**src/rtl/sfpp_link_seq_pkg.sv**
```systemverilog
// sfpp_link_seq_pkg
// Shared types and constants for the SFP+ link sequencer:
//   - sfpp_link_seq_state_t : 3-bit sequencer state (also the seq_state readback code)
//   - GT_*                  : bit positions inside gt_status
//   - CTL_*                 : bit positions inside gt_control
//   - CTRL_*                : gt_control value driven in each state
//   - ctrl_for_state()      : state -> gt_control mapping
// The RX-only and full reset pulses share one state code (ST_RST) so the state
// fits three bits; gt_control (6'h08 vs 6'h01) tells the two apart on readback.
package sfpp_link_seq_pkg;

    typedef enum logic [2:0] {
        ST_IDLE      = 3'd0,
        ST_WAIT_PLL  = 3'd1,
        ST_WAIT_TX   = 3'd2,
        ST_WAIT_RX   = 3'd3,
        ST_WAIT_LOCK = 3'd4,
        ST_UP        = 3'd5,
        ST_RST       = 3'd6,
        ST_FAULT     = 3'd7
    } sfpp_link_seq_state_t;

    localparam int GT_POWERGOOD         = 0;
    localparam int GT_TX_RESET_DONE     = 4;
    localparam int GT_RX_RESET_DONE     = 7;
    localparam int GT_USERCLK_TX_ACTIVE = 8;
    localparam int GT_USERCLK_RX_ACTIVE = 9;
    localparam int GT_EXT_PLL_LOCK      = 10;
    localparam int GT_QPLL_LOCK         = 11;
    localparam int GT_RX_CDR_STABLE     = 12;

    localparam int CTL_HOLD_ALL   = 0;
    localparam int CTL_TX_PLL_DP  = 1;
    localparam int CTL_RX_PLL_DP  = 2;
    localparam int CTL_RX_DP      = 3;
    localparam int CTL_TX_USERCLK = 4;
    localparam int CTL_RX_USERCLK = 5;

    localparam logic [5:0] CTRL_IDLE     = 6'b1 << CTL_HOLD_ALL;
    localparam logic [5:0] CTRL_RUN      = 6'h00;
    localparam logic [5:0] CTRL_RX_RST   = 6'b1 << CTL_RX_DP;
    localparam logic [5:0] CTRL_FULL_RST = 6'b1 << CTL_HOLD_ALL;
    localparam logic [5:0] CTRL_FAULT    = 6'b1 << CTL_HOLD_ALL;

    function automatic logic [5:0] ctrl_for_state(input sfpp_link_seq_state_t st,
                                                  input logic rx_kind);
        logic [5:0] ctrl;
        ctrl = CTRL_RUN;
        case (st)
            ST_IDLE:  ctrl = CTRL_IDLE;
            ST_FAULT: ctrl = CTRL_FAULT;
            ST_RST:   ctrl = rx_kind ? CTRL_RX_RST : CTRL_FULL_RST;
            default:  ctrl = CTRL_RUN;
        endcase
        return ctrl;
    endfunction

endpackage

```
**src/rtl/sfpp_link_seq_timer.sv**
```systemverilog
// sfpp_link_seq_timer
// Loadable down-counter. 'load' takes priority; otherwise the count steps down
// once per cycle and holds at zero. 'done' is high while the count is zero.
// Ports:
//   clk, rst_n  : clock, async active-low reset (count resets to 0)
//   load        : load load_value on this edge
//   load_value  : reload value
//   done        : count == 0
module sfpp_link_seq_timer #(
    parameter int WIDTH = 8
) (
    input  logic             clk,
    input  logic             rst_n,
    input  logic             load,
    input  logic [WIDTH-1:0] load_value,
    output logic             done
);
    logic [WIDTH-1:0] count;

    always_ff @(posedge clk or negedge rst_n) begin
        if (!rst_n) begin
            count <= '0;
        end else if (load) begin
            count <= load_value;
        end else if (count != '0) begin
            count <= count - 1'b1;
        end
    end

    assign done = (count == '0);

endmodule

```
**src/rtl/sfpp_link_sequencer.sv**
```systemverilog
// sfpp_link_sequencer
// Autonomous bring-up / recovery sequencer for the SFP+ 10GBASE-R transceiver.
// Releases resets in order, waits on status milestones, filters PHY block lock,
// and re-runs resets on timeout or link loss with a bounded retry budget.
// Ports:
//   clk, rst_n     : clock, async active-low reset
//   enable         : low forces IDLE on the next edge
//   gt_status[12:0]: transceiver status (pre-synchronized)
//   rx_block_lock  : PHY block lock (pre-synchronized)
//   rx_high_ber    : PHY high BER (pre-synchronized)
//   gt_control[5:0]: transceiver reset controls (registered)
//   link_up, fault : registered state flags
//   retry_count    : retries since last UP, saturating
//   seq_state      : state code for readback
// Build option: define SFPP_LINK_SEQ_BER_RECOVERY_EN to treat rx_high_ber as
// a loss of lock (in UP and in the WAIT_LOCK filter). Otherwise it is ignored.
//
// state        | meaning
// IDLE         | holding everything in reset, waiting for enable
// WAIT_PLL     | waiting for powergood, ext PLL lock and QPLL lock
// WAIT_TX      | waiting for TX reset done and TX userclk active
// WAIT_RX      | waiting for RX reset done, RX userclk active and CDR stable
// WAIT_LOCK    | filtering rx_block_lock for LOCK_FILTER_CYCLES
// UP           | link up
// RST          | reset pulse; rx_kind=1 RX datapath only, rx_kind=0 full
// FAULT        | retries exhausted, waiting for enable to drop
module sfpp_link_sequencer #(
    parameter int TIMEOUT_CYCLES     = 1_000_000,
    parameter int RESET_PULSE_CYCLES = 16,
    parameter int MAX_RETRIES        = 3,
    parameter int LOCK_FILTER_CYCLES = 1024
) (
    input  logic        clk,
    input  logic        rst_n,
    input  logic        enable,
    input  logic [12:0] gt_status,
    input  logic        rx_block_lock,
    input  logic        rx_high_ber,
    output logic [5:0]  gt_control,
    output logic        link_up,
    output logic        fault,
    output logic [7:0]  retry_count,
    output logic [2:0]  seq_state
);
    import sfpp_link_seq_pkg::*;

    localparam int CNT_MAX = (TIMEOUT_CYCLES > LOCK_FILTER_CYCLES) ? TIMEOUT_CYCLES
                                                                    : LOCK_FILTER_CYCLES;
    localparam int CNT_W   = $clog2(CNT_MAX + 1);
    // The timer counts down to zero inclusive, so loading N-1 gives N cycles.
    localparam logic [CNT_W-1:0] TIMEOUT_LOAD = CNT_W'(TIMEOUT_CYCLES - 1);
    localparam logic [CNT_W-1:0] PULSE_LOAD   = CNT_W'(RESET_PULSE_CYCLES - 1);
    // The filter loads N and advances one edge after reaching zero, so UP
    // lands LOCK_FILTER_CYCLES+1 edges after lock is first sampled high.
    localparam logic [CNT_W-1:0] FILTER_LOAD  = CNT_W'(LOCK_FILTER_CYCLES);
    localparam logic [7:0] RETRY_LIMIT = (MAX_RETRIES > 255) ? 8'd255 : 8'(MAX_RETRIES);

    sfpp_link_seq_state_t state, state_next;
    logic       rx_kind, rx_kind_next;
    logic [7:0] retry_next;
    logic       tmr_load, tmr_done, filt_load, filt_done;
    logic       want_retry, retry_rx;
    logic       pll_ok, tx_ok, rx_ok, lock_ok;

    assign pll_ok = gt_status[GT_POWERGOOD] & gt_status[GT_EXT_PLL_LOCK] & gt_status[GT_QPLL_LOCK];
    assign tx_ok  = gt_status[GT_TX_RESET_DONE] & gt_status[GT_USERCLK_TX_ACTIVE];
    assign rx_ok  = gt_status[GT_RX_RESET_DONE] & gt_status[GT_USERCLK_RX_ACTIVE]
                  & gt_status[GT_RX_CDR_STABLE];

    logic unused_status;
    assign unused_status = ^{gt_status[3:1], gt_status[6:5]};

`ifdef SFPP_LINK_SEQ_BER_RECOVERY_EN
    assign lock_ok = rx_block_lock & ~rx_high_ber;
`else
    assign lock_ok = rx_block_lock;
    logic unused_ber;
    assign unused_ber = rx_high_ber;
`endif

    always_comb begin
        state_next   = state;
        rx_kind_next = rx_kind;
        retry_next   = retry_count;
        want_retry   = 1'b0;
        retry_rx     = 1'b0;

        case (state)
            ST_IDLE:      if (enable) state_next = ST_WAIT_PLL;
            ST_WAIT_PLL:  if (pll_ok) state_next = ST_WAIT_TX;
                          else if (tmr_done) want_retry = 1'b1;
            ST_WAIT_TX:   if (tx_ok) state_next = ST_WAIT_RX;
                          else if (tmr_done) want_retry = 1'b1;
            ST_WAIT_RX:   if (rx_ok) state_next = ST_WAIT_LOCK;
                          else if (tmr_done) begin
                              want_retry = 1'b1;
                              retry_rx   = 1'b1;
                          end
            ST_WAIT_LOCK: if (filt_done && lock_ok) state_next = ST_UP;
                          else if (tmr_done) begin
                              want_retry = 1'b1;
                              retry_rx   = 1'b1;
                          end
            ST_UP:        if (!lock_ok) begin
                              want_retry = 1'b1;
                              retry_rx   = 1'b1;
                          end
            ST_RST:       if (tmr_done) state_next = rx_kind ? ST_WAIT_RX : ST_WAIT_PLL;
            ST_FAULT:     state_next = ST_FAULT;
            default:      state_next = ST_IDLE;
        endcase

        // A retry that would push the count past the limit becomes FAULT.
        if (want_retry) begin
            if (retry_count >= RETRY_LIMIT) begin
                state_next = ST_FAULT;
            end else begin
                state_next   = ST_RST;
                rx_kind_next = retry_rx;
                retry_next   = (retry_count == 8'hFF) ? retry_count : retry_count + 8'd1;
            end
        end

        if (!enable) state_next = ST_IDLE;

        if (state_next == ST_IDLE || (state_next == ST_UP && state != ST_UP)) begin
            retry_next = 8'd0;
        end
    end

    assign tmr_load  = (state_next != state);
    assign filt_load = (state != ST_WAIT_LOCK) || !lock_ok;

    sfpp_link_seq_timer #(.WIDTH(CNT_W)) u_timeout (
        .clk        (clk),
        .rst_n      (rst_n),
        .load       (tmr_load),
        .load_value ((state_next == ST_RST) ? PULSE_LOAD : TIMEOUT_LOAD),
        .done       (tmr_done)
    );

    sfpp_link_seq_timer #(.WIDTH(CNT_W)) u_lock_filter (
        .clk        (clk),
        .rst_n      (rst_n),
        .load       (filt_load),
        .load_value (FILTER_LOAD),
        .done       (filt_done)
    );

    always_ff @(posedge clk or negedge rst_n) begin
        if (!rst_n) begin
            state       <= ST_IDLE;
            rx_kind     <= 1'b0;
            retry_count <= 8'd0;
            gt_control  <= CTRL_IDLE;
            link_up     <= 1'b0;
            fault       <= 1'b0;
        end else begin
            state       <= state_next;
            rx_kind     <= rx_kind_next;
            retry_count <= retry_next;
            gt_control  <= ctrl_for_state(state_next, rx_kind_next);
            link_up     <= (state_next == ST_UP);
            fault       <= (state_next == ST_FAULT);
        end
    end

    assign seq_state = state;

endmodule

```
**config.mk**
```make
export PLATFORM = asap7
export DESIGN_NAME = sfpp_link_sequencer
export DESIGN_NICKNAME = d
export VERILOG_FILES = /design/src/rtl/sfpp_link_seq_pkg.sv /design/src/rtl/sfpp_link_seq_timer.sv /design/src/rtl/sfpp_link_sequencer.sv
export SDC_FILE = /design/constraint.sdc
export NUM_CORES = 1
export LEC_CHECK = 0
export CORE_MARGIN = 1.2
export CORE_UTILIZATION = 63
export CORNER = BC
export DETAILED_ROUTE_END_ITERATION = 10
export DONT_BUFFER_PORTS = 1
export GPL_TIMING_DRIVEN = 0
export PLACE_DENSITY = 0.81
export SYNTH_ARGS = -nofsm -noshare
export SYNTH_HDL_FRONTEND = slang
export SYNTH_SLANG_ARGS = --single-unit
```
**constraint.sdc**
```tcl
# times in ps, capacitances in fF
create_clock -name clk -period 410 [get_ports clk]
set_clock_uncertainty 20 [all_clocks]
set_input_delay 82 -clock clk [delete_from_list [all_inputs] [get_ports clk]]
set_output_delay 82 -clock clk [all_outputs]
set_load 10 [all_outputs]
```
# [Yosys cells after proc, flatten, opt, wreduce, memory -nomap -nowiden]
# Cells that the tools add are included.
[totals] register_bits=60 inputBits=18 word_cells=80
[op_classes] n_addsub=3 order_cmp=1 eq_ne=16 muxes=31 bitwise_logic=5 reduce_logical=16
[op_table] cell="$mux W20" count=5
[op_table] cell="$logic_not A20 Y1" count=2
[op_table] cell="$reduce_bool A20 Y1" count=2
[op_table] cell="$sub A20 B1 Y20 const B" count=2
[op_table] cell="$mux W8" count=4
[op_table] cell="$eq A3 B3 Y1 const B" count=7
[op_table] cell="$mux W3" count=7
[op_table] cell="$pmux W3 S7" count=1
[op_table] cell="$mux W1" count=9
[op_table] cell="$add A8 B1 Y8 const B" count=1
[op_table] cell="$eq A8 B8 Y1 const B" count=1
[op_table] cell="$ge A8 B2 Y1 const B" count=1
[op_table] cell="$pmux W4 S2" count=1
[op_table] cell="$eq A3 B2 Y1 const B" count=2
[op_table] cell="$logic_not A3 Y1" count=2
[op_table] cell="$ne A3 B3 Y1 const B" count=2
[op_table] cell="$reduce_bool A2 Y1" count=3
[op_table] cell="$and A1 B1 Y1" count=5
[op_table] cell="$pmux W1 S5" count=1
[op_table] cell="$mux W4" count=1
[op_table] cell="$ne A2 B1 Y1 const B" count=2
[op_table] cell="$eq A3 B1 Y1 const B" count=1
[op_table] cell="$ne A3 B3 Y1" count=1
[op_table] cell="$pmux W1 S3" count=1
[op_table] cell="6 further kinds" count=8

# [Depth between registers and ports, before layout]
# Gate-level depths: netlist of the first run.
[depth] ltp_word=11 mapped_depth=10 ltp_nobuf=8

# [By module]
# Synthesis of the first run repeated with hierarchy kept, for this count alone.
[hier_totals] cells_unflattened=356 hier_area_um2=53.654
[by_module_without_submodules] module="sfpp_link_seq_timer" n_inst=2 cells_each=117 area_each_um2=19.071
[by_module_without_submodules] module="sfpp_link_sequencer" n_inst=1 cells_each=122 area_each_um2=15.513

# [Worst setup path after synthesis of the first run]
# No wires, ideal clock.
[synth_timing] path_type="in2reg" startpoint="in rx_block_lock" endpoint="reg u_timeout.count[0]" setup_ps=15.0 t_arrival_ps=273.3 required_ps=375.0 setup_slack_ps=101.7 path_stages=9 path_cell_list="AND4x1 -> AND3x1 -> AO21x2 -> AND4x2 -> OA211x2 -> AO221x2 -> NOR3x1 -> BUFx6f -> NAND2x1"
[synth_between] elab_chain_cells=7
[synth_lines] element="start, declared" line_no="sfpp_link_sequencer.sv:37" text="input logic rx_block_lock,"
[synth_lines] element="$logic_and A1 B1 Y1" line_no="sfpp_link_sequencer.sv:99" text="ST_WAIT_LOCK: if (filt_done && lock_ok) state_next = ST_UP;"
[synth_lines] element="$mux W3 or $mux W1 (tied branches)" line_no="sfpp_link_sequencer.sv:99"
[synth_lines] element="$pmux W3 S7 or $pmux W1 S5 (tied branches)" line_no="sfpp_link_sequencer.sv:88" text="case (state)"
[synth_lines] element="$mux W3 (*)" line_no="sfpp_link_sequencer.sv:114" text="if (want_retry) begin"
[synth_lines] element="$mux W3 (*)" line_no="sfpp_link_sequencer.sv:124" text="if (!enable) state_next = ST_IDLE;"
[synth_lines] element="$ne A3 B3 Y1 (*)" line_no="sfpp_link_sequencer.sv:131" text="assign tmr_load = (state_next != state);"
[synth_lines] element="$mux W20 or $reduce_bool A2 Y1 (tied branches)"
[synth_lines] element="end signal, assigned" line_no="sfpp_link_seq_timer.sv:24" text="count <= load_value;"
[synth_lines] element="end signal, assigned" line_no="sfpp_link_seq_timer.sv:26" text="count <= count - 1'b1;"
[synth_lines] element="end, declared" line_no="sfpp_link_seq_timer.sv:18" text="logic [WIDTH-1:0] count;"
# Mark *: on every way between the ends. The rest lies on a longest branch, timed or not.
# A chain may end at the register's enable or synchronous reset.

# [Worst setup path after layout of the first run]
[layout_timing] startpoint="reg retry_count[4]" endpoint="reg u_timeout.count[12]"
[layout_between] elab_chain_cells=6
[layout_lines] element="start, declared" line_no="sfpp_link_sequencer.sv:42" text="output logic [7:0] retry_count,"
[layout_lines] element="start signal, assigned" line_no="sfpp_link_sequencer.sv:161" text="retry_count <= retry_next;"
[layout_lines] element="$ge A8 B2 Y1 (*)" line_no="sfpp_link_sequencer.sv:115" text="if (retry_count >= RETRY_LIMIT) begin"
[layout_lines] element="$mux W1 (*)" line_no="sfpp_link_sequencer.sv:115"
[layout_lines] element="$mux W3 (*)" line_no="sfpp_link_sequencer.sv:114"
[layout_lines] element="$mux W3 (*)" line_no="sfpp_link_sequencer.sv:124"
[layout_lines] element="$ne A3 B3 Y1 (*)" line_no="sfpp_link_sequencer.sv:131"
[layout_lines] element="$mux W20 or $reduce_bool A2 Y1 (tied branches)"
# Marks and branches as above.

==> results.json, run 1 <==
{
  "routed_wire_length_per_instance_um": 1.73,
  "yosys_register_bits": 56,
  "final_core_utilization_pct": 72.7,
  "ys_types": 42,
  "grt_max_degree": 57,
  "grt_pass1_vias": 2835,
  "post_synth_inst_count": 320,
  "grt_setup_unrepaired": "no",
  "synthSimpleGateAreaFrac_pct": 28.5,
  "routedLengthm2_um": 294,
  "ys_seq_area_share_pct": 42.6,
  "fp.dieArea_um2": 128,
  "path_class": "flip-flop to flip-flop",
  "grt.overflow.total": 0,
  "vias_after_detailed_routing": 3102,
  "pwr-share-comb_pct": 33.4,
  "length_of_routed_m3_wiring_um": 376,
  "reg2reg_depth": 9,
  "grt_use_total_pct": 7.75,
  "die_width_um": 11.3,
  "cts_inserted_buffers": 5,
  "final-setup-viol-count": 0,
  "cp-end-kind": "flip-flop",
  "number_of_drc_violations_after_detailed_routing": 0,
  "m4_wirelength_um": 91,
  "totalNegativeSetupSlack_ps": 0,
  "holdCritPathClass": "input port to flip-flop",
  "drt_pre_antenna_iters": 4,
  "drive_gt1_share_pct": 37.7,
  "power.share.sequential_pct": 39.7,
  "rr_startpoint": "retry_count[4]",
  "clock-sinks": 56,
  "p_sw_share_pct": 35.6,
  "synth-xor-area-share_pct": 9.65,
  "number_of_filler_instances_in_the_final_layout": 405,
  "place_worst_setup_slack_ps": 89.4,
  "achievable-frequency_ghz": 3.06,
  "slew-limit-headroom_pct": 32.5,
  "netSwitchingPower_uw": 163,
  "cts.repair.resized": 0,
  "avgViaCountPerCell": 6.88,
  "syn_to_final_growth_pct": 11.0,
  "synth_comb_area_leader": "simple AND/OR/NAND/NOR gates",
  "finalCriticalPeriod_ps": 327,
  "internal_power_uw": 296,
  "synth-compound-area-share_pct": 14.5,
  "drt_iter0_drc": 76,
  "number_of_buffers_on_the_longest_clock_path": 2,
  "port-buffer-count": 0,
  "min_path_cells": 1,
  "worst_slack_ps": 83.5,
  "ys_async_sr_fraction_pct": 100,
  "share_clk_of_total_power_pct": 27.0,
  "placement.cell_area_um2": 54.2,
  "p_per_area_nw_per_um2": 8300,
  "initial_util_pct": 65.5,
  "synthDominantCellAreaShare_pct": 42.6,
  "synth_fa_ha_area_share_pct": 0,
  "place_hpwl_um": 581,
  "yosys_warnings": 1,
  "final-max-slew-violation-count": 0,
  "grt_pass1_wl_mm": 1.30,
  "cts_htree_levels": 2,
  "critPathMaxFanout": 10,
  "mappedNetlistArea_um2": 49.8,
  "gp_routability_congestion": 0.601,
  "synth_top_area_cell": "DFFASRHQNx1_ASAP7_75t_R",
  "die_height_um": 11.3,
  "max_cap_viol_count": 0,
  "status": "complete, no violations",
  "crit_path_start": "retry_count[4]",
  "fin_crit_sh_pct": 79.6,
  "peakVddDrop_mv": 2.54,
  "n_antenna_cell": 0,
  "leakagePower_nw": 29.3,
  "finalNetCount": 404,
  "cp.required_ps": 421,
  "fp-row-count": 32,
  "final_cell_area_um2": 55.3,
  "hold_buffers": 1,
  "clock-root-buffer": "BUFx2_ASAP7_75t_R",
  "top_level_ports": 37,
  "core_footprint_um2": 76.0,
  "cts_tree": "done",
  "worst-slew-pin-transition_ps": 216,
  "dominantRegCellSynth": "DFFASRHQNx1_ASAP7_75t_R",
  "clkSlewWorstSetupHoldPaths_ps": 35,
  "worst-endpoint-arrival_ps": 338,
  "wirelength_um": 780,
  "hold_viol_final": 0,
  "critical_path.startpoint_type": "flip-flop",
  "synth.top_cells.by_area": "DFFASRHQNx1_ASAP7_75t_R 43%, XNOR2x2_ASAP7_75t_R 7.4%, AND2x2_ASAP7_75t_R 6.0%, AND3x1_ASAP7_75t_R 4.4%, AND4x1_ASAP7_75t_R 2.9%",
  "worstHoldStart": "enable",
  "route.antenna.remaining_nets": 0,
  "cts_post_setup_buffers_inserted": 0,
  "most-common-layout-cells": "56 x DFFASRHQNx1_ASAP7_75t_R, 56 x TIEHIx1_ASAP7_75t_R, 34 x AND2x2_ASAP7_75t_R",
  "avg_cell_area_syn_um2": 0.156,
  "clk-insertion-delay-late_ps": 44
}
[final timing paths]
path                                        to  slack [ps]
max                        u_timeout.count[12]          83
min                                      fault          13
max reg2reg                u_timeout.count[12]          83
min reg2reg                     retry_count[3]          23
max in group asynchronous        gt_control[0]         241
min in group asynchronous   u_timeout.count[6]          42
[cells in the mapped netlist (2+ instances only)]
master                    n
OAI21x1_ASAP7_75t_R       2
OR4x1_ASAP7_75t_R         3
XOR2x2_ASAP7_75t_R        7
AND2x2_ASAP7_75t_R       34
AND4x2_ASAP7_75t_R        5
INVx1_ASAP7_75t_R        20
AO21x1_ASAP7_75t_R       10
OA31x2_ASAP7_75t_R        5
NOR2x2_ASAP7_75t_R        7
AND5x1_ASAP7_75t_R        4
AND3x1_ASAP7_75t_R       25
AO21x2_ASAP7_75t_R       10
AND5x2_ASAP7_75t_R        2
AND4x1_ASAP7_75t_R       14
OA21x2_ASAP7_75t_R       10
AND2x4_ASAP7_75t_R        5
XNOR2x2_ASAP7_75t_R      23
BUFx3_ASAP7_75t_R         4
AOI21x1_ASAP7_75t_R      11
BUFx6f_ASAP7_75t_R        3
NOR2x1_ASAP7_75t_R        7
INVx2_ASAP7_75t_R         2
NAND3x1_ASAP7_75t_R       3
NAND2x1_ASAP7_75t_R      15
OR3x1_ASAP7_75t_R         8
BUFx2_ASAP7_75t_R         6
OA211x2_ASAP7_75t_R       5
DFFASRHQNx1_ASAP7_75t_R  56
[cell type report]
cell class	count	area, um2	area share (%)
timing repair buffer	1	0.0729	0.132
sequential	56	21.2	38.4
tie	60	2.62	4.74
multi-input combinational	226	26.2	47.4
inverter	23	1.09	1.98
tap	64	1.87	3.37
clock buffer	8	1.01	1.82
buffer	13	1.22	2.21
[worst max-delay path, stage by stage, from the launching register on]
cell and delay (ps):
DFFASRHQNx1_ASAP7_75t_R 53, INVx1_ASAP7_75t_R 35, OR4x1_ASAP7_75t_R 34, OR4x1_ASAP7_75t_R 36, AO21x1_ASAP7_75t_R 25, OA211x2_ASAP7_75t_R 24
AO221x2_ASAP7_75t_R 27, NOR3x1_ASAP7_75t_R 17, BUFx6f_ASAP7_75t_R 20, OA21x2_ASAP7_75t_R 18
[power groups by stage]
stage	Sequential, mW	Clock [mW]	Combinational (mW)
2_1_floorplan	0.184	0	0.139
3_3_place_gp	0.186	0	0.147
3_5_place_dp	0.186	0	0.148
4_1_cts	0.182	0.126	0.153
5_1_grt	0.184	0.131	0.159
6_report	0.182	0.124	0.153
[registers in the layout, summed over array words and instances, names as in the netlist]
signal / count
u_timeout.count: 20
gt_control: 2
retry_count: 8
u_lock_filter.count: 20
link_up: 1
seq_state: 3
fault: 1
rx_kind: 1
[layer usage]
layer	share of wire, %	global-route usage (%)	up-vias
M2	38	17.8	1759
M6	0	0	0
M4	12	2.83	19
M1	-	-	1170
M3	48	15.5	154
M7	0	0	-
M5	2.3	1.63	0
[kinds of logic after synthesis]
kind of cell              count (synthesis)
xor gates and xnor gates                 30
other                                     2
DFF                                      56
AOI/OAI and AO/OA                        59
buffers and inverters                    36
and+or+nand+nor                         137
[per-stage QoR]
step	cells	total power [mW]	hold WS (ps)
2_1_floorplan	378	0.323	21.6
3_3_place_gp	442	0.333	22.7
3_5_place_dp	442	0.335	23.1
4_1_cts	451	0.461	12.4
5_1_grt	451	0.473	10.4
6_report	451	0.459	13.0
No activity file was read; power rests on OpenSTA's default activity.
==> run 2, diff against run 1 <==
- clock period: 410 -> 335 ps (I/O delays scaled with it)
==> run 2 against run 1 <==
Net effect: sequential share of layout area is 0.051 points lower; largest power group unchanged; combinational power is 23% higher; critical endpoint unchanged; final area is 0.13% higher; utilization is 0.096 points higher; die area stayed put; critical path type unchanged; hold slack worse by 5.0 ps; clock-buffer cell count stayed put; worst setup slack worse by 75 ps; total power is 22% higher; maximum frequency hardly changed.
==> results.json, run 2 (same netlist as run 1, synthesis figures left out) <==
{
  "cp-end-kind": "flip-flop",
  "holdWs_ps": 7.99,
  "top_regs": "u_lock_filter.count x20, u_timeout.count x20, retry_count x8",
  "die_width_um": 11.3,
  "power_uw": 562,
  "worst-endpoint-arrival_ps": 337,
  "gp_routability_congestion": 0.601,
  "final-max-slew-violation-count": 0,
  "critical_path.cell_chain": "INVx1 > OR4x1 > OR4x1 > AO21x1 > OA211x2 > AO221x2 > NOR3x1 > BUFx6f > OA21x2",
  "grt_max_degree": 57,
  "wirelength_um": 783,
  "timing.critical_path.slowest_cell_delay_ps": 53,
  "final-setup-viol-count": 0,
  "status": "complete, no violations",
  "drt_pre_antenna_iters": 4,
  "number_of_drc_violations_after_detailed_routing": 0,
  "p_per_area_nw_per_um2": 10100,
  "worst-slew-pin-transition_ps": 215,
  "finalCriticalPeriod_ps": 327,
  "crit_cells": 9,
  "finalNetCount": 405,
  "grt_use_total_pct": 7.77,
  "timing.critical_path.buf_inv": 2,
  "syn_to_final_growth_pct": 11.1,
  "fp.dieArea_um2": 128,
  "grt.overflow.total": 0,
  "slew-limit-headroom_pct": 32.7,
  "cts_inserted_buffers": 5,
  "cts_htree_levels": 2,
  "vias_after_detailed_routing": 3099,
  "max_cap_viol_count": 0,
  "clock-sinks": 56,
  "die_height_um": 11.3,
  "grt_setup_unrepaired": "no",
  "hold_viol_final": 0,
  "holdCritPathClass": "input port to flip-flop",
  "reg2reg_depth": 9,
  "grt_pass1_wl_mm": 1.30,
  "cts_tree": "done",
  "crit_path_top_delay_cell": "DFFASRHQNx1_ASAP7_75t_R",
  "peakVddDrop_mv": 3.11,
  "timing.critical_path.max_delay_family": "compound AO/OA/AOI/OAI gates",
  "clk-insertion-delay-late_ps": 44,
  "totalNegativeSetupSlack_ps": 0,
  "critical_path.most_common_cell": "OR4x1_ASAP7_75t_R",
  "critPathMaxFanout": 10,
  "clkSlewWorstSetupHoldPaths_ps": 36,
  "leakagePower_nw": 29.3,
  "routed_wire_length_per_instance_um": 1.73,
  "place_hpwl_um": 581,
  "core_footprint_um2": 76.0,
  "path_class": "flip-flop to flip-flop",
  "achievable-frequency_ghz": 3.06,
  "critical_path.startpoint_type": "flip-flop",
  "drive_gt1_share_pct": 37.9,
  "cp.required_ps": 346,
  "cts.repair.resized": 0,
  "initial_util_pct": 65.5,
  "fp-row-count": 32,
  "route.antenna.remaining_nets": 0,
  "min_path_cells": 2,
  "top_level_ports": 37,
  "grt_pass1_vias": 2848,
  "drt_iter0_drc": 67,
  "number_of_buffers_on_the_longest_clock_path": 2,
  "cts_post_setup_buffers_inserted": 0,
  "n_antenna_cell": 0,
  "port-buffer-count": 0,
  "clock-root-buffer": "BUFx2_ASAP7_75t_R",
  "fin_crit_sh_pct": 97.5,
  "avgViaCountPerCell": 6.86,
  "most-common-layout-cells": "56 x DFFASRHQNx1_ASAP7_75t_R, 56 x TIEHIx1_ASAP7_75t_R, 34 x AND2x2_ASAP7_75t_R"
}
run 2: changes by cell type in the layout (fill, tap and decap cells not counted), sizes merged:
cell | before | now
BUF | 22 | 23
run 2: per-stage QoR:
| step | cell area [um2] | utilization (%) | setup slack, ps | instances |
|---|---|---|---|---|
| after floorplan | 52.4 | - | 31.7 | 378 |
| after global placement | 54.2 | 71.3 | 17.4 | 442 |
| after detailed placement | 54.2 | 71.3 | 16.2 | 442 |
| after CTS | 55.4 | 72.8 | 9.30 | 452 |
| after global routing | 55.4 | 72.8 | 0.475 | 452 |
| final | 55.4 | 72.8 | 8.42 | 452 |
run 2: where the power goes:
part / total (mW) / leakage (nW) / internal, mW / switching (mW)
sequential: 0.223 / 5.99 / 0.196 / 0.0266
combinational: 0.188 / 22.5 / 0.0910 / 0.0969
clock: 0.151 / 0.826 / 0.0748 / 0.0765
total: 0.562 / 29.3 / 0.362 / 0.200
run 2: path summary, 6_finish.rpt:
| check | slack (ps) | from | endpoint |
|---|---|---|---|
| max | 8 | retry_count[4] | u_timeout.count[12] |
| min reg2reg | 23 | retry_count[3] | retry_count[3] |
| min | 8 | enable | seq_state[2] |
| max reg2reg | 8 | retry_count[4] | u_timeout.count[12] |
| min in group asynchronous | 27 | rst_n | u_timeout.count[6] |
| max in group asynchronous | 181 | rst_n | gt_control[0] |
run 2: per-layer routing:
layer | track usage (%) | part of all wire, % | routed length [um] | vias up
M4 | 2.83 | 12 | 91 | 19
M2 | 17.8 | 38 | 297 | 1754
M3 | 15.6 | 48 | 376 | 154
M1 | - | - | - | 1172
M7 | 0 | 0 | 0 | -
M5 | 1.63 | 2.3 | 18 | 0
M6 | 0 | 0 | 0 | 0
run 2: final cells by class:
type / instances / area (um2)
Tap cell: 64 / 1.87
Inverter: 23 / 1.09
Timing Repair Buffer: 2 / 0.146
Tie cell: 60 / 2.62
Fill cell: 403 / 20.7
Clock buffer: 8 / 1.01
Sequential cell: 56 / 21.2
Buffer: 13 / 1.22
Multi-Input combinational cell: 226 / 26.2
run 2: repair_timing:
item,in CTS,in global routing
hold endpoints to repair,60,0
endpoints found under the setup margin,0,0
hold buffers,2,0
==> run 3, diff against run 2 <==
- SETUP_SLACK_MARGIN: default -> 30.0
==> run 3 against run 2 <==
Net effect: clock-buffer cell count unchanged; critical path depth is 1 lower; sequential share of layout area fell by 1.8 points; total power is 4.0% higher; wire length up 5.2%; sequential power shrank 3%; maximum frequency rose by 8.6%; combinational power rose by 16%; worst setup slack better by 26 ps; highest routed layer unchanged.
==> results.json, run 3 (same netlist as run 1, synthesis figures left out) <==
{
  "dp.cells": 442,
  "place_hpwl_um": 581,
  "number_of_buffers_on_the_longest_clock_path": 2,
  "wirelength_um": 824,
  "critical_path.startpoint_type": "flip-flop",
  "grt_use_total_pct": 7.94,
  "die_height_um": 11.3,
  "placement.cell_area_um2": 54.2,
  "length_of_routed_m3_wiring_um": 399,
  "cts_htree_levels": 2,
  "number_of_filler_instances_in_the_final_layout": 388,
  "leakagePower_nw": 33.1,
  "achievable-frequency_ghz": 3.33,
  "place_worst_setup_slack_ps": 16.2,
  "drive_gt1_share_pct": 44.0,
  "worst_slack_ps": 34.4,
  "number_of_drc_violations_after_detailed_routing": 0,
  "final-setup-viol-count": 0,
  "holdCritPathClass": "input port to flip-flop",
  "clkSlewWorstSetupHoldPaths_ps": 36,
  "p_per_area_nw_per_um2": 10100,
  "top_level_ports": 37,
  "crit_path_top_delay_cell": "DFFASRHQNx1_ASAP7_75t_R",
  "avgViaCountPerCell": 6.76,
  "stdcell_count": 478,
  "die_width_um": 11.3,
  "clk-insertion-delay-late_ps": 44,
  "route.antenna.remaining_nets": 0,
  "gp_routability_congestion": 0.601,
  "grt.overflow.total": 0,
  "worst-endpoint-arrival_ps": 311,
  "critical_path.cell_chain": "AND4x2 > AND5x2 > AO21x2 > AND4x2 > OA211x2 > AO221x2 > OA31x2 > AO21x2",
  "slew-limit-headroom_pct": 30.8,
  "setup.worst_path.end": "u_timeout.count[14]",
  "grt_max_degree": 57,
  "worst-slew-pin-transition_ps": 222,
  "syn_to_final_growth_pct": 16.7,
  "clock-sinks": 56,
  "fin_crit_sh_pct": 89.7,
  "routed_wire_length_per_instance_um": 1.72,
  "power_uw": 585,
  "reg2reg_depth": 8,
  "final_cell_area_um2": 58.2,
  "vias_after_detailed_routing": 3229,
  "fp-row-count": 32,
  "totalNegativeSetupSlack_ps": 0,
  "cts_tree": "done",
  "hold_viol_final": 0,
  "grt_setup_unrepaired": "no",
  "routedLengthm2_um": 309,
  "drt_iter0_drc": 76,
  "most-common-layout-cells": "56 x DFFASRHQNx1_ASAP7_75t_R, 56 x TIEHIx1_ASAP7_75t_R, 34 x AND2x2_ASAP7_75t_R",
  "rr_endpoint": "u_timeout.count[14]",
  "finalNetCount": 431,
  "cts_inserted_buffers": 5,
  "finalCriticalPeriod_ps": 301,
  "grt_pass1_vias": 2911,
  "fp.dieArea_um2": 128,
  "timing.critical_path.slowest_cell_delay_ps": 49,
  "grt_pass1_wl_mm": 1.33,
  "timing.reg2reg.setup_slack_ps": 34,
  "port-buffer-count": 0,
  "n_antenna_cell": 0,
  "peakVddDrop_mv": 3.18,
  "status": "complete, no violations",
  "core_footprint_um2": 76.0,
  "rr_startpoint": "u_lock_filter.count[6]",
  "clock-root-buffer": "BUFx2_ASAP7_75t_R",
  "max_cap_viol_count": 0,
  "m4_wirelength_um": 96,
  "critPathMaxFanout": 8,
  "crit_path_start": "u_lock_filter.count[6]",
  "cp-end-kind": "flip-flop",
  "top_regs": "u_lock_filter.count x20, u_timeout.count x20, retry_count x8",
  "drt_pre_antenna_iters": 4,
  "final-max-slew-violation-count": 0,
  "cp.required_ps": 346,
  "initial_util_pct": 65.5,
  "path_class": "flip-flop to flip-flop"
}
-- run 3: power breakdown --
part           switching, mW  internal (mW)  leakage (nW)
sequential            0.0195          0.196          5.99
clock                 0.0762         0.0748         0.826
combinational          0.111          0.107          26.3
-- run 3: cell type report --
| cell class | instances | area (um2) | area share (%) |
|---|---|---|---|
| Tap cell | 64 | 1.87 | 3.21 |
| Tie cell | 60 | 2.62 | 4.51 |
| Timing Repair Buffer | 28 | 2.48 | 4.26 |
| Sequential cell | 56 | 21.2 | 36.5 |
| Multi-Input combinational cell | 226 | 26.6 | 45.7 |
| Clock buffer | 8 | 1.01 | 1.73 |
| Inverter | 23 | 1.15 | 1.98 |
| Buffer | 13 | 1.22 | 2.11 |
-- run 3: worst min-delay path by stage --
| stage | startpoint | slack (ps) | end | depth (start not counted) |
|---|---|---|---|---|
| floorplan | rst_n | 21 | gt_control[0] | 0 |
| global placement | retry_count[5] | 23 | retry_count[5] | 1 |
| detailed placement | retry_count[3] | 23 | retry_count[3] | 1 |
| CTS | enable | 8 | seq_state[2] | 2 |
| global route | enable | 6 | seq_state[2] | 2 |
| finish | enable | 8 | seq_state[2] | 2 |
-- run 3: worst max-delay path, delay by kind of cell, from the launching register on --
| family | cells | cell delay, ps |
|---|---|---|
| AOI/OAI and AO/OA | 5 | 117 |
| DFF | 1 | 49 |
| and+or+nand+nor | 3 | 98 |
-- run 3: metrics by stage --
| step | hold WS [ps] | util (%) |
|---|---|---|
| after floorplan | 21.2 | - |
| after global placement | 22.7 | 71.3 |
| after detailed placement | 23.1 | 71.3 |
| after CTS | 7.50 | 74.6 |
| after global routing | 6.13 | 76.5 |
| final | 8.23 | 76.5 |
-- run 3: metal layers --
metal	share of wire [%]	global-route usage [%]
M6	0	0
M2	38	18.1
M3	48	16.1
M5	2.2	1.63
M7	0	0
M4	12	2.83
-- run 3: timing repair --
item | CTS | global route
pin swaps | 1 | 3
endpoints found under the setup margin | 21 | 20
setup buffers | 14 | 11
hold buffers | 2 | 0
endpoints found under the hold margin | 60 | 0
resized for setup | 5 | 5
gates cloned | 0 | 1
